[config.mk]
export PLATFORM = asap7
export DESIGN_NAME = bcd_decoder_hold
export DESIGN_NICKNAME = d
export VERILOG_FILES = /design/src/rtl/bcd_pkg.sv /design/src/rtl/bcd_to_onehot.sv /design/src/rtl/bcd_decoder_hold.sv
export SDC_FILE = /design/constraint.sdc
export NUM_CORES = 1
export LEC_CHECK = 0
export CAP_MARGIN = 10
export CORE_MARGIN = 2.5
export CORE_UTILIZATION = 49
export CORNER = WC
export DETAILED_ROUTE_END_ITERATION = 8
export DONT_BUFFER_PORTS = 1
export GPL_ROUTABILITY_DRIVEN = 1
export PLACE_DENSITY = 0.75
export SETUP_SLACK_MARGIN = 2.0
export SLEW_MARGIN = 10
export SYNTH_ARGS = -nofsm -noshare
export SYNTH_HDL_FRONTEND = slang
export SYNTH_SLANG_ARGS = --single-unit
[constraint.sdc]
# times in ps, capacitances in fF
create_clock -name clk -period 440 [get_ports clk]
set_input_delay 22 -clock clk [delete_from_list [all_inputs] [get_ports clk]]
set_output_delay 22 -clock clk [all_outputs]
set_load 10 [all_outputs]
[src/rtl/bcd_pkg.sv]
// Shared BCD widths, limits and decoder state encoding; used by both encoder and decoder sides.
// Combinational definitions only, no latency or backpressure of its own.
package bcd_pkg;

  localparam int BCD_W    = 4;
  localparam int ONEHOT_W = 10;
  localparam logic [BCD_W-1:0] BCD_MAX = 4'd9;

  typedef enum logic {
    IDLE,
    HOLD
  } state_t;

endpackage

[src/rtl/bcd_to_onehot.sv]
// Combinational BCD to one-hot digit decode with illegal-code flag (codes 10..15 give all-zero).
// Zero latency, no handshake.
module bcd_to_onehot
  import bcd_pkg::*;
(
  input  logic [BCD_W-1:0]    code,
  output logic [ONEHOT_W-1:0] onehot,
  output logic                illegal
);

  always_comb begin
    illegal = (code > BCD_MAX);
    onehot  = '0;
    if (!illegal) begin
      onehot = ONEHOT_W'(1) << code;
    end
  end

endmodule

[src/rtl/bcd_decoder_hold.sv]
// Registered BCD decoder: one-hot digit held HOLD_CYCLES cycles, illegal codes flagged and counted.
// One-cycle latency; cin_ready only in IDLE or the last HOLD cycle, and never while en is low.
module bcd_decoder_hold
  import bcd_pkg::*;
#(
  parameter int HOLD_CYCLES = 4,
  parameter int ERR_W       = 8
) (
  input  logic                clk,
  input  logic                rst,
  input  logic                en,
  input  logic                cin_valid,
  output logic                cin_ready,
  input  logic [BCD_W-1:0]    cin,
  output logic [ONEHOT_W-1:0] cout,
  output logic                cout_valid,
  output logic                err,
  output logic [ERR_W-1:0]    err_cnt
);

  localparam int HOLD_W = 8;
  localparam logic [HOLD_W-1:0] HOLD_LOAD = HOLD_W'(HOLD_CYCLES - 1);

  state_t              state, state_nxt;
  logic [HOLD_W-1:0]   hold_cnt, hold_nxt;
  logic [ONEHOT_W-1:0] cout_nxt;
  logic                cout_valid_nxt;
  logic                err_nxt;
  logic [ERR_W-1:0]    err_cnt_nxt;
  logic [ONEHOT_W-1:0] dec_onehot;
  logic                dec_illegal;
  logic                accept;

  bcd_to_onehot u_dec (
    .code    (cin),
    .onehot  (dec_onehot),
    .illegal (dec_illegal)
  );

  // hold_cnt is always zero in IDLE, so the last HOLD cycle looks like IDLE to the source.
  assign cin_ready = en & ~rst & ((state == IDLE) | (hold_cnt == '0));
  assign accept    = cin_valid & cin_ready;

  always_ff @(posedge clk or posedge rst) begin
    if (rst) begin
      state      <= IDLE;
      hold_cnt   <= '0;
      cout       <= '0;
      cout_valid <= 1'b0;
      err        <= 1'b0;
      err_cnt    <= '0;
    end else begin
      state      <= state_nxt;
      hold_cnt   <= hold_nxt;
      cout       <= cout_nxt;
      cout_valid <= cout_valid_nxt;
      err        <= err_nxt;
      err_cnt    <= err_cnt_nxt;
    end
  end

  always_comb begin
    state_nxt      = state;
    hold_nxt       = hold_cnt;
    cout_nxt       = cout;
    cout_valid_nxt = cout_valid;
    err_nxt        = 1'b0;
    err_cnt_nxt    = err_cnt;

    if (accept) begin
      if (dec_illegal) begin
        // An illegal code also drops a digit still showing in its last hold cycle.
        state_nxt      = IDLE;
        hold_nxt       = '0;
        cout_nxt       = '0;
        cout_valid_nxt = 1'b0;
        err_nxt        = 1'b1;
        if (err_cnt != '1) begin
          err_cnt_nxt = err_cnt + 1'b1;
        end
      end else begin
        state_nxt      = HOLD;
        hold_nxt       = HOLD_LOAD;
        cout_nxt       = dec_onehot;
        cout_valid_nxt = 1'b1;
      end
    end else if (en && (state == HOLD)) begin
      if (hold_cnt != '0) begin
        hold_nxt = hold_cnt - 1'b1;
      end else begin
        state_nxt      = IDLE;
        cout_nxt       = '0;
        cout_valid_nxt = 1'b0;
      end
    end
  end

endmodule

Word-level counts from Yosys, hierarchy flattened
Cells that the tools add are included.

word-level totals
  output and inout port bits = 21
  register bits = 28
  input port bits = 8
  word-level logic and storage cells = 39

cells by class
  order comparisons = 1
  add/subtract/negate cells = 2
  bitwise gates (word level) = 6
  shift-type cells = 1
  equal/unequal tests = 2
  reductions and logical operators = 8
  mux-type cells = 14

operators with widths
  cell                                              number
  two-way mux 10 bit                                4
  two-way mux 8 bit                                 3
  left shift 1 x 4 -> 10 bit, first input constant  1
  adder 8 x 1 -> 8 bit, second input constant       1
  zero test 8 bit                                   1
  != test 8 bit, second input constant              1
  nonzero test 8 bit                                1
  subtractor 8 x 1 -> 8 bit, second input constant  1
  two-way mux 1 bit                                 6
  > comparator 4 bit, second input constant         1
  AND reduction 2 bit                               2
  nonzero test 2 bit                                2
  bitwise AND 1 bit                                 3
  AND reduction 3 bit                               1
  two-way mux 2 bit                                 1
  != test 2 bit, second input constant              1
  NOT 1 bit                                         2
  logical AND 1 bit                                 1
  OR 1 bit                                          1

Logic depth before layout (Yosys ltp)
Gate-level depths: netlist of the first run.

  depth after elaboration = 6
  gate-level depth with buffers = 6

Cells and area by module
Synthesis of the first run repeated with hierarchy kept, for this count alone.

second synthesis, totals
  cells, all modules = 157
  area, all modules = 22.395 um^2

by module, submodules not included
  module            sequential area each (um^2)  cells each  area an instance (um^2)  instances
  bcd_decoder_hold  10.614                       136         20.485                   1
  bcd_to_onehot     0.000                        21          1.910                    1

Worst setup path after synthesis of the first run
OpenSTA, ideal clock, no wires.

  path type = input -> register
  start = in rst
  end = reg cout[0]
  arrival = 391.6 ps
  library setup time = 33.0 ps
  slack = 15.4 ps
  buffers on the path = 2
  stages = 6
  cell sequence = INVx1 > AND2x2 > AND3x4 > BUFx3 > AO32x1 > BUFx3

between the ends
  word-level cells in the longest chain between the ends = 6

RTL lines
  item                                                                         line                    source
  start: declaration                                                           bcd_decoder_hold.sv:10  input logic rst,
  NOT 1 bit *                                                                  bcd_decoder_hold.sv:41  assign cin_ready = en & ~rst & ((state == IDLE) | (hold_cnt == '0));
  bitwise AND 1 bit * (2 in series)                                            bcd_decoder_hold.sv:41
  bitwise AND 1 bit *                                                          bcd_decoder_hold.sv:42  assign accept = cin_valid & cin_ready;
  != test 2 bit (no source line) / nonzero test 2 bit (equally long branches)  n/a
  AND reduction 2 bit (no source line)                                         n/a
  end signal: assignment                                                       bcd_decoder_hold.sv:55  cout <= cout_nxt;
  end: declaration                                                             bcd_decoder_hold.sv:15  output logic [ONEHOT_W-1:0] cout,

Every way passes the cells marked *; elsewhere a longest branch is shown, timed or not.
A chain may end at the register's enable or synchronous reset.

Worst setup path in the final report of the first run
  start = reg hold_cnt[3]
  end = out cin_ready

between the ends
  word-level cells in the longest chain between the ends = 3

RTL lines
  item                      line                    source
  start: declaration        bcd_decoder_hold.sv:25  logic [HOLD_W-1:0] hold_cnt, hold_nxt;
  start signal: assignment  bcd_decoder_hold.sv:54  hold_cnt <= hold_nxt;
  zero test 8 bit           bcd_decoder_hold.sv:41
  OR 1 bit                  bcd_decoder_hold.sv:41
  bitwise AND 1 bit         bcd_decoder_hold.sv:41
  end: declaration          bcd_decoder_hold.sv:13  output logic cin_ready,

Every way passes these cells.

==> results list, run 1 <==
- Status: finished clean
* Maximum cell stage delay along the critical path: 106 ps
- Hold Fails Final Rpt: 0
* Fin Clk Skew: approximately 9.6 ps
- CTS built an H-tree with a depth of 1.
- TNS Setup: 0 ps
* Top post-synthesis cells by count: 28 x DFFASRHQNx1_ASAP7_75t_R, 24 x INVx1_ASAP7_75t_R, 13 x AND2x2_ASAP7_75t_R, 10 x AO32x1_ASAP7_75t_R, 10 x BUFx3_ASAP7_75t_R
* Number of rows created at floorplan: 23
- Number of design rule violations left after detail routing: 0
- In the synthesized netlist the dominant register cell turns out to be DFFASRHQNx1_ASAP7_75t_R.
- Static timing analysis puts the maximum clock frequency at ~2.4 GHz.
- Yosys warns: 1
- Fraction of synthesis flops using an asynchronous set or reset pin: 1.00
- Required time worst endpoint: roughly 420 ps
* Via count of the first global-routing pass: 1,451
- Die extent in y: between 10 and 15 um
- Sequential element share of the synthesized area: 0.495
- Counting the buffers created by CTS gives 3.
- Entering global routing, the biggest net connects 20 pins.
- Dividing the final minimum period by the clock period gives 0.930.
- For this design the top-level I/O count stands at 29.
* Peak fanout along the critical path: 6
* CP Launch Type: flop
- Summed instance area of the synthesized netlist: about 21 um^2
- Critical Path Slowest Stage Cell: DFFASRHQNx1_ASAP7_75t_R
- Total overflow reported by the global router: 0
- At the end of the flow the core is filled with cells to 0.663.
* Latest clock arrival within the worst-skew pair: around 80 ps
- Endpoint type of the worst setup path: output pin
* Detailed-route via count: between 1,500 and 2,000
- Cell type contributing the most total cell area after synthesis: DFFASRHQNx1_ASAP7_75t_R
- CTS placed an instance of BUFx2_ASAP7_75t_R at the clock tree root.
- At the end of the flow, the number of nets in the layout was about 220.
- Placeable Area: 40.6 um^2
- TritonCTS clock tree: built
* Critical setup path kind: flop to output pin
- Class of the tightest hold or removal check: input pin to flop
- Setup repair after global routing left no endpoint under its margin.
- Post-Syn Area per Cell: roughly 0.15 um^2
* Max-slew headroom: 0.500
* Max-cap viol count: 0
- The first global-routing pass estimated 726 um of wire.
* Detail-routed via count per cell: just under 6
- Total routing resource utilization after global routing: 0.0403
* Number of distinct library cells after synthesis: 29
- The HPWL after detailed placement is about 330 um.
- Counting flops and latches in the post-synthesis netlist gives 28.
- The tree built by TritonCTS fans out to 28 sinks.
- The floorplan step defined a die boundary enclosing 135 um^2.
- Cell breakdown of the critical path: AND4x2 > AO21x2 > AND2x2 > BUFx3
- Counting every instance in the synthesized netlist gives between 100 and 150.
- RD Place Congestion: between 0.5 and 0.6
- Worst vdd ir: 2.65 mV
* Leading cell types by total area after synthesis: DFFASRHQNx1_ASAP7_75t_R 50%, AO32x1_ASAP7_75t_R 5.4%, AND2x2_ASAP7_75t_R 5.3%
- The most common cell in the synthesized netlist is DFFASRHQNx1_ASAP7_75t_R.
- Power per Cell Area: between 9000 and 10,000 nW/um^2
* Number of pins with negative max-slew slack in the final report: 0
- Final critical delay including setup and external delays: roughly 410 ps
- Of the post-synthesis cell area, the dominant cell type holds 0.495.
* Initial core utilization: 0.528
* Static power due to leakage: ~270 nW
- Wires add up to 437 um.
* Buffers added on ports: 0
- For this block, the initial DRC count from the detailed router was 51.
- Setup-failing EPs final: 0
* Fraction of layout cells with a size suffix above 1: 0.411
* Number of inserted diodes: 0
- Counting the fill cells in the layout gives 211.
- No sink is reached through more buffers than the 2 on the longest clock path.
- The floorplan step set the die width to roughly 12 um.
- Clock-pin slew was measured on the worst setup and hold paths at between 70 and 80 ps.
* Layout overhead on the synthesized area: 25.5%
* Data arrival time of the critical path: between 300 and 400 ps
* Pin slew with the least headroom to its limit: approximately 160 ps
- Number of nets still failing antenna checks after routing: 0
* Count of TritonRoute iterations in the first routing pass: 2
* Routed length per instance: ~1.7 um
## registers in the layout (all words and copies together) (netlist names)
| register | flops |
|---|---|
| err | 1 |
| cout | 10 |
| hold_cnt | 8 |
| state | 1 |
| err_cnt | 8 |
## final timing paths
kind / start / endpoint / slack [ps] / cells past startpoint
hold / removal: en / err$_DFF_PP0_ / 5 / 3
min in group asynchronous: rst / state$_DFFE_PP0P_ / 23 / 5
max in group asynchronous: rst / err_cnt[0]$_DFFE_PP0P_ / 350 / 5
hold reg to reg: err_cnt[7]$_DFFE_PP0P_ / err_cnt[7]$_DFFE_PP0P_ / 94 / 1
setup reg to reg: state$_DFFE_PP0P_ / cout[9]$_DFFE_PP0P_ / 36 / 7
setup / recovery: hold_cnt[3]$_DFFE_PP0P_ / cin_ready / 31 / 4
## critical path, delay by kind of cell, from the launching register on
family / cells / cell delay [ps]
buf+inv: 1 / 47
simple gates: 2 / 109
compound gates: 1 / 45
flops: 1 / 106
## logic make-up (layout without fill, tap and decap cells)
family / Yosys count / count (layout) / share of synthesized area
AO/OA/AOI/OAI: 27 / 27 / 0.142
XOR/XNOR: 8 / 8 / 0.0612
buffers and inverters: 38 / 81 / 0.106
flip-flops: 28 / 28 / 0.495
other: 1 / 28 / 0.00204
AND/OR/NAND/NOR: 42 / 42 / 0.193
## power by group
group	internal (W)	switching, W
Combinational	0.0000538	0.0000855
Sequential	0.0000701	0.00000910
Clock	0.00000642	0.0000182
## stage by stage
stage	hold WS (ps)	power (W)	setup WS, ps	area, um^2	instances
after floorplan	50.8	0.000193	15.4	22.6	171
after global placement	16.3	0.000205	55.6	24.3	224
after detailed placement	17.2	0.000207	49.6	24.3	224
after CTS	1.51	0.000241	12.8	26.6	256
after global routing	3.04	0.000252	14.6	26.9	260
final	4.96	0.000243	30.6	26.9	260
## layer usage
metal / up-vias / track usage / routed length (um)
M1: 577 / - / -
M2: 807 / 0.0865 / 156
M3: 110 / 0.0802 / 213
M4: 23 / 0.0153 / 44
M5: 0 / 0.0135 / 23
M6: 0 / 0 / 0
M7: - / 0 / 0
## area by class of cell
type	instances	area, um^2	share of cell area
timing repair buffer	52	3.81	0.141
clock inverter	1	0.0729	0.00271
multi-input combinational	77	8.50	0.316
sequential	28	10.6	0.395
inverter	25	1.12	0.0417
clock buffer	3	0.219	0.00813
tap	46	1.34	0.0499
tie	28	1.22	0.0455
## cell usage in the layout (no fill, tap or decap)
cell type	instances
AO21x1_ASAP7_75t_R	3
TIEHIx1_ASAP7_75t_R	28
OA21x2_ASAP7_75t_R	4
OAI21x1_ASAP7_75t_R	5
AOI211x1_ASAP7_75t_R	1
INVx3_ASAP7_75t_R	1
AND2x2_ASAP7_75t_R	13
AND4x2_ASAP7_75t_R	1
AND5x1_ASAP7_75t_R	1
AOI21x1_ASAP7_75t_R	2
XNOR2x1_ASAP7_75t_R	2
INVx1_ASAP7_75t_R	23
NAND3x2_ASAP7_75t_R	1
BUFx3_ASAP7_75t_R	1
INVx2_ASAP7_75t_R	2
AO21x2_ASAP7_75t_R	1
OR3x1_ASAP7_75t_R	3
AO32x1_ASAP7_75t_R	10
XNOR2x2_ASAP7_75t_R	6
OR2x2_ASAP7_75t_R	2
OR4x1_ASAP7_75t_R	2
DFFASRHQNx1_ASAP7_75t_R	28
BUFx2_ASAP7_75t_R	54
AND4x1_ASAP7_75t_R	4
NOR2x1_ASAP7_75t_R	6
OA211x2_ASAP7_75t_R	1
AND3x4_ASAP7_75t_R	1
NAND2x1_ASAP7_75t_R	3
AND3x1_ASAP7_75t_R	5
## what timing repair did
item | CTS | global route
endpoints found under the setup margin | 1 | 1
endpoints found under the hold margin | 48 | 2
cloned | 0 | 0
resized for setup | 1 | 0
pin swaps | 0 | 1
hold buffers | 22 | 1
setup buffers | 6 | 3
Note: power is estimated with default switching activity, not from simulation.
==> inputs of run 2 (changes only) <==
- ABC_AREA: default -> 1
- CTS_CLUSTER_DIAMETER: default -> 30
- SYNTH_HIERARCHICAL: default -> 1
- SYNTH_MINIMUM_KEEP_SIZE: default -> 0
==> run 2 against run 1 <==
Count of clock-buffer cells in the layout rose by 1. Global-route usage fell by 0.35 points. Synthesized cell count rose by 28%. Register-to-register slack got worse by 19 ps. Worst setup slack got worse by 14 ps. Largest cell class is now multi-input gates. Clock power rose by 16%. Sequential share of layout area fell by 4.8 points. Highest routed layer unchanged. Total power fell by 1.1%.
==> results list, run 2 <==
- Length of routed wiring on M2: 165 um (+5.8%)
- Die width: 12.2 um (+4.9%)
- The number of vias per cell after detailed routing came to 5.55 (-4.9%).
- Footprint of the flip-flops and latches: 10.6 um^2 (unchanged)
* Setup-failing EPs final: 0 (unchanged)
- Leading cell types by total area after synthesis: DFFASRHQNx1_ASAP7_75t_R 42%, OAI21x1_ASAP7_75t_R 12%, NAND2x1_ASAP7_75t_R 8.7%
* Number of buffers added by the clock tree synthesis step: 3 (unchanged)
- Fraction of synthesis flops using an asynchronous set or reset pin: 1.00 (unchanged)
* Static power due to leakage: 301 nW (+13%)
* Final WL: 448 um (+2.5%)
- The highest attainable clock frequency came to 2.36 GHz (-3.2%).
- Relative to the synthesized area, the layout overhead comes to 21.2%.
* Total number of clock tree sinks: 28 (unchanged)
- The commonest cells after synthesis are 31 x INVx1_ASAP7_75t_R, 28 x DFFASRHQNx1_ASAP7_75t_R, 25 x NAND2x1_ASAP7_75t_R, 25 x OAI21x1_ASAP7_75t_R, 23 x NOR2x1_ASAP7_75t_R.
- Instance count of the mapped netlist: 184 (+28%)
* Number of rows created at floorplan: 25 (+8.7%)
- RD Place Congestion: 0.528 (+3.6%)
* Fraction of layout cells with a size suffix above 1: 0.283 (-0.128)
- Violation count after the first detailed-routing iteration: 22 (-57%)
- The total count of max-transition violations in the final report came to 0 (unchanged).
- The worst hold margin came to 8.60 ps (+3.63 ps).
- Beginning of the worst register-to-register path: hold_cnt[3]$_DFFE_PP0P_
- Detailed-route via count: 1,631 (+7.5%)
* Final critical delay including setup and external delays: 423 ps (+13.5 ps)
- The floorplan core area came to 48.1 um^2 (+19%).
* Number of design rule violations left after detail routing: 0 (unchanged)
* Sequential element share of the synthesized area: 0.420 (-0.0752)
- Multi-input gate area in the final layout: 12.9 um^2 (+52%)
* Max-slew headroom: 0.420 (-0.0805)
- Via count of the first global-routing pass: 1,537 (+5.9%)
* HPWL reported at the end of detailed placement: 356 um (+8.4%)
* Count of TritonRoute iterations in the first routing pass: 3 (+1)
* Number of nets in the final layout: 253 (+13%)
- Pin slew with the least headroom to its limit: 186 ps (+25.7 ps)
- Power per Cell Area: 7860 nW/um^2 (-13%)
- Number of distinct library cells after synthesis: 22 (-24%)
- The residual overflow from global routing was 0 (unchanged).
- Fin Clk Skew: 9.06 ps (-0.546 ps)
* Synthesized flop and latch total: 28 (unchanged)
* Final core utilization: 0.637 (-0.0263)
- Number of flip-flops in the largest register: 10 (unchanged)
- In the post-synthesis netlist, the cell with the most instances is INVx1_ASAP7_75t_R.
* Number of nets still failing antenna checks after routing: 0 (unchanged)
* Fraction of synthesized cell area taken by the top area cell type: 0.420 (-0.0752)
* Clock edge transition at the registers on the reported setup and hold paths: 72 ps (-5 ps)
- Final period util: 0.961 (+0.0308)
* Buffers added on ports: 0 (unchanged)
* Number of filler cells placed in the layout: 286 (+36%)
* M3 layer wire length in the routed design: 220 um (+3.3%)
- The number of warnings printed during yosys synthesis came to 33 (+32).
- The global-route wire length before repair came to 723 um (-0.41%).
- Number of inserted diodes: 0 (unchanged)
- The I/O pin count was 29 (unchanged).
- The total track usage came to 0.0368 (-0.00345).
- Peak fanout along the critical path: 7 (+1)
- Largest regs: cout: 10 flops, err_cnt: 8 flops, hold_cnt: 8 flops
* Worst vdd ir: 2.13 mV (-19%)
- Root cell of the clock tree: BUFx2_ASAP7_75t_R
- Most flops, register: cout
- In this run the worst hold path is classified as input pin to async pin.
- Data arrival time of the critical path: 496 ps (+108 ps)
- The maximum number of buffers from clock root to sink was 2 (unchanged).
- Unrepaired setup endpoints after global routing: true
- The critical path is of the flop to flop type.
- The die outline height came to 12.2 um (+4.9%).
* Initial core utilization: 0.525 (-0.00307)
* Commonest non-fill, non-tap cell in the layout: BUFx2_ASAP7_75t_R
- The M4 wirelength from detailed routing was 44 um (unchanged).
- The average detailed-routed wire length per instance came to 1.52 um (-9.3%).
* Required time worst endpoint: 513 ps (+95 ps)
- CP Launch Type: flop
- STA classifies the critical path endpoint as a flop.
- Max-cap viol count: 0 (unchanged)
* Post-Syn Area per Cell: 0.137 um^2 (-7.7%)
- The full die area was 148 um^2 (+10%).
- Summed instance area of the synthesized netlist: 25.3 um^2 (+18%)
- The H-tree depth reported by CTS was 1 (unchanged).
* TritonCTS clock tree: built
* Cell type contributing the most total cell area after synthesis: DFFASRHQNx1_ASAP7_75t_R
- The critical path starts at hold_cnt[3]$_DFFE_PP0P_.
- Latest clock arrival within the worst-skew pair: 77 ps (-2 ps)
- In the synthesized netlist the dominant register cell turns out to be DFFASRHQNx1_ASAP7_75t_R.
- The hold violation count in the final report is 0 (unchanged).
- In the layout the commonest cells are 32 x BUFx2_ASAP7_75t_R, 28 x DFFASRHQNx1_ASAP7_75t_R, 28 x TIEHIx1_ASAP7_75t_R.
- The flow ran to the end, and the final reports show no timing, DRC or antenna violations.
- The maximum number of pins on one net before global-route repair was 29 (+45%).
run 2: cell types whose count changed in the layout (fill, tap and decap cells not counted), sizes merged, moves of 3 or more:
cell / change
BUF: -20
INV: +10
OR3: -3
NAND3: +4
AOI21: +4
AND3: -3
AO32: -10
AND2: -7
OAI21: +20
AND4: -5
XOR2: +6
NAND2: +28
XNOR2: -7
NOR2: +20
run 2: metrics by stage:
stage | worst slack (ps) | area, um^2 | setup TNS [ps] | instances | power [W]
6_report | 17.1 | 30.6 | 0 | 294 | 0.000241
5_1_grt | 1.03 | 30.6 | 0 | 294 | 0.000250
4_1_cts | 7.79 | 30.2 | 0 | 292 | 0.000240
3_5_place_dp | 11.2 | 28.8 | 0 | 274 | 0.000210
3_3_place_gp | 16.1 | 28.8 | 0 | 274 | 0.000209
2_1_floorplan | -54.2 | 26.5 | -788 | 211 | 0.000194
run 2: worst max-delay path, stage by stage, from the launching register on:
cell,delay (ps)
DFFASRHQNx1_ASAP7_75t_R,126
NAND2x1_ASAP7_75t_R,37
NOR2x2_ASAP7_75t_R,34
NAND2x2_ASAP7_75t_R,26
AOI21x1_ASAP7_75t_R,40
NAND2x2_ASAP7_75t_R,55
NOR2x2_ASAP7_75t_R,47
NAND2x1_ASAP7_75t_R,32
OAI21x1_ASAP7_75t_R,19
run 2: power by group:
part	total [W]	switching (W)	leakage (nW)	internal [W]
Clock	0.0000286	0.0000171	6.13	0.0000115
Sequential	0.0000810	0.0000143	56.1	0.0000666
Combinational	0.000131	0.0000903	239	0.0000405
Total	0.000241	0.000122	301	0.000119
run 2: area by class of cell:
cell class,count,share of cell area
Inverter,36,0.0571
Sequential cell,28,0.347
Multi-Input combinational cell,117,0.421
Clock buffer,4,0.0129
Tap cell,50,0.0476
Timing Repair Buffer,31,0.0747
Tie cell,28,0.0400
run 2: kinds of logic (layout without fill, tap and decap cells):
| kind of cell | after synthesis | in the layout | synth area share |
|---|---|---|---|
| xor+xnor | 7 | 7 | 0.0444 |
| buf+inv | 39 | 71 | 0.0785 |
| compound gates | 37 | 37 | 0.167 |
| simple gates | 72 | 73 | 0.288 |
| other cells | 1 | 28 | 0.00173 |
| flops | 28 | 28 | 0.420 |
run 2: repair_timing:
item	4_1_cts	5_1_grt
gates resized for setup	0	5
hold buffers	14	0
setup buffers	0	1
hold endpoints to repair	55	0
setup endpoints to repair	0	13
run 2: path summary, 6_finish.rpt:
path	endpoint	slack, ps	depth (start not counted)
setup / recovery	cout[5]$_DFFE_PP0P_	17	8
hold / removal	hold_cnt[7]$_DFFE_PP0P_	9	3
setup reg to reg	cout[5]$_DFFE_PP0P_	17	8
hold reg to reg	cout[6]$_DFFE_PP0P_	79	1
max in group asynchronous	err_cnt[3]$_DFFE_PP0P_	383	3
min in group clk	cout[8]$_DFFE_PP0P_	14	5
run 2: routing by layer:
metal	part of all wire	up-vias	global-route usage
M1	-	651	-
M2	0.37	901	0.0720
M3	0.49	61	0.0753
M4	0.098	18	0.0197
M5	0.040	0	0.0119
M6	0	0	0
M7	0	-	0
==> inputs of run 3 (changes only) <==
- HOLD_SLACK_MARGIN: default -> 10.0
==> run 3 against run 2 <==
Largest cell class unchanged. Global-route usage about the same. Critical path depth grew 1. First-iteration DRC count decreased by 9.1%. Total power up 0.59%. Sequential power shrank 0.7%. Die area unchanged. Sequential share of layout area barely moved. Via count down 1.2%.
==> results list, run 3 (synthesized netlist as in run 2, its figures left out) <==
- HPWL reported at the end of detailed placement: 356 um (unchanged)
- The final setup slack of the worst path is 24.8 ps (+7.78 ps).
* Number of buffers added by the clock tree synthesis step: 3 (unchanged)
- The via count of the first global-routing pass was 1,543 (+0.39%).
- Initial core utilization: 0.525 (unchanged)
* Wire length of the first global-routing pass: 727 um (+0.55%)
- The highest attainable clock frequency was 2.41 GHz (+1.9%).
- The total track usage is 0.0369 (+0.000138).
- The cell sitting at the root of the clock tree is a BUFx2_ASAP7_75t_R.
- The average detailed-routed wire length per instance came to 1.51 um (-0.67%).
- Detail-routed via count per cell: 5.48 (-1.2%)
* Final period util: 0.944 (-0.0177)
* Static power due to leakage: 301 nW (+0.24%)
* Total number of H-tree levels: 1 (unchanged)
* Number of pins with negative max-slew slack in the final report: 0 (unchanged)
- Commonest non-fill, non-tap cell in the layout: BUFx2_ASAP7_75t_R
- Total number of clock tree sinks: 28 (unchanged)
- Largest regs: cout: 10 flops, err_cnt: 8 flops, hold_cnt: 8 flops
* CP Launch Type: flop
- Final critical delay including setup and external delays: 415 ps (-7.78 ps)
- Setup-failing EPs final: 0 (unchanged)
- Detailed-route via count: 1,611 (-1.2%)
- Layout overhead on the synthesized area: 21.2% (about the same)
- Slack of the worst reg-to-reg path: 25 ps (+8 ps)
* Max-slew headroom: 0.423 (+0.00303)
- Total overflow reported by the global router: 0 (unchanged)
* Number of rows created at floorplan: 25 (unchanged)
* Data arrival time of the critical path: 491 ps (-5 ps)
- Power per Cell Area: 7910 nW/um^2 (+0.64%)
- The critical path is of the flop to flop type.
- Class of the tightest hold or removal check: input pin to async pin
- Worst vdd ir: 2.16 mV (+1.1%)
- The worst setup timing slack at the placement stage was 11.2 ps (unchanged).
* Number of flip-flops in the largest register: 10 (unchanged)
* Number of inserted diodes: 0 (unchanged)
* Pin slew with the least headroom to its limit: 185 ps (-0.969 ps)
- Endpoint type of the worst setup path: flop
- The setup skew after layout was 7.90 ps (-1.15 ps).
* Max-cap viol count: 0 (unchanged)
- The chip width was 12.2 um (unchanged).
* Final WL: 445 um (-0.67%)
* Clock edge transition at the registers on the reported setup and hold paths: 70 ps (-2 ps)
- I/O pins: 29 (unchanged)
- The hold violation count in the final report was 0 (unchanged).
- The floorplan core area is 48.1 um^2 (unchanged).
* Power consumption: 0.000242 W (+0.59%)
* Fraction of layout cells with a size suffix above 1: 0.283 (unchanged)
* Die Footprint: 148 um^2 (unchanged)
- Setup repair after global routing left no endpoint under its margin.
* Most flops, register: cout
* Required time worst endpoint: 516 ps (+3 ps)
- Peak fanout along the critical path: 4 (-3)
- The number of remaining DRC errors came to 0 (unchanged).
- The core utilization of the finished layout is 0.636 (about the same).
- Number of nets in the final layout: 253 (unchanged)
- Count of TritonRoute iterations in the first routing pass: 3 (unchanged)
- Buffers added on ports: 0 (unchanged)
- Number of nets still failing antenna checks after routing: 0 (unchanged)
* Die extent in y: 12.2 um (unchanged)
- The routability congestion estimate was 0.528 (unchanged).
- Latest clock arrival within the worst-skew pair: 76 ps (about the same)
- TritonCTS built the clock tree.
- Number of buffers on the longest clock path: 2 (unchanged)
* Most used cells in the layout excluding fill and tap cells: 33 x BUFx2_ASAP7_75t_R, 28 x DFFASRHQNx1_ASAP7_75t_R, 28 x TIEHIx1_ASAP7_75t_R
- Maximum number of pins on one net before global-route repair: 29 (unchanged)
* Status: finished clean
- The number of DRC markers in iteration 0 came to 20 (-9.1%).
==> run 3: cell types whose count changed in the layout (fill, tap and decap cells not counted), sizes merged <==
| cell | before | now |
|---|---|---|
| BUF | 35 | 36 |
| NOR2 | 26 | 25 |
==> run 3: repair_timing <==
| action | in CTS | in global routing |
|---|---|---|
| resized for setup | 0 | 3 |
| hold buffers | 12 | 0 |
| setup endpoints to repair | 0 | 5 |
| setup buffers | 0 | 4 |
| hold endpoints to repair | 56 | 0 |
==> run 3: metrics by stage <==
| stage | instances | hold slack (ps) | TNS (ps) | instance area (um^2) |
|---|---|---|---|---|
| after detailed placement | 274 | 47.5 | 0 | 28.8 |
| after floorplan | 211 | 39.5 | -788 | 26.5 |
| after global placement | 274 | 46.7 | 0 | 28.8 |
| after global routing | 294 | 11.0 | 0 | 30.6 |
| final | 294 | 9.21 | 0 | 30.6 |
| after CTS | 290 | 10.3 | 0 | 30.1 |
==> run 3: critical path, cell delays in order, from the launching register on <==
cell                     delay [ps]
DFFASRHQNx1_ASAP7_75t_R         126
NAND2x2_ASAP7_75t_R              39
NOR2x2_ASAP7_75t_R               32
NAND2x2_ASAP7_75t_R              26
AOI21x1_ASAP7_75t_R              31
NAND2x2_ASAP7_75t_R              35
BUFx2_ASAP7_75t_R                47
NOR2x1_ASAP7_75t_R               32
AOI21x1_ASAP7_75t_R              24
NOR2x1_ASAP7_75t_R               21
==> run 3: layout make-up <==
| class | count | area [um^2] |
|---|---|---|
| Clock buffer | 4 | 0.394 |
| Fill cell | 289 | 17.5 |
| Inverter | 36 | 1.75 |
| Multi-Input combinational cell | 116 | 12.8 |
| Sequential cell | 28 | 10.6 |
| Tap cell | 50 | 1.46 |
| Tie cell | 28 | 1.22 |
| Timing Repair Buffer | 32 | 2.42 |
==> run 3: worst paths after layout <==
kind                                    startpoint                 endpoint  cells past startpoint
min in group clk                                en  hold_cnt[3]$_DFFE_PP0P_                      4
max                        hold_cnt[1]$_DFFE_PP0P_   err_cnt[0]$_DFFE_PP0P_                      9
min                                            rst  hold_cnt[0]$_DFFE_PP0P_                      3
min reg2reg                    cout[6]$_DFFE_PP0P_      cout[6]$_DFFE_PP0P_                      1
max in group asynchronous                      rst      cout[2]$_DFFE_PP0P_                      3
max reg2reg                hold_cnt[1]$_DFFE_PP0P_   err_cnt[0]$_DFFE_PP0P_                      9
==> run 3: where the power goes <==
part           leakage (nW)   total, W  internal, W  switching (W)
registers              56.1  0.0000804    0.0000666      0.0000138
clock network          6.13  0.0000284    0.0000115      0.0000168
logic                   239   0.000133    0.0000419      0.0000911
total                   301   0.000242     0.000120       0.000122
==> run 3: per-layer routing <==
layer / GRT usage / wire length (um) / vias up
M7: 0 / 0 / -
M6: 0 / 0 / 0
M5: 0.0119 / 18 / 0
M4: 0.0197 / 39 / 18
M3: 0.0759 / 216 / 54
M2: 0.0720 / 169 / 888
M1: - / - / 651
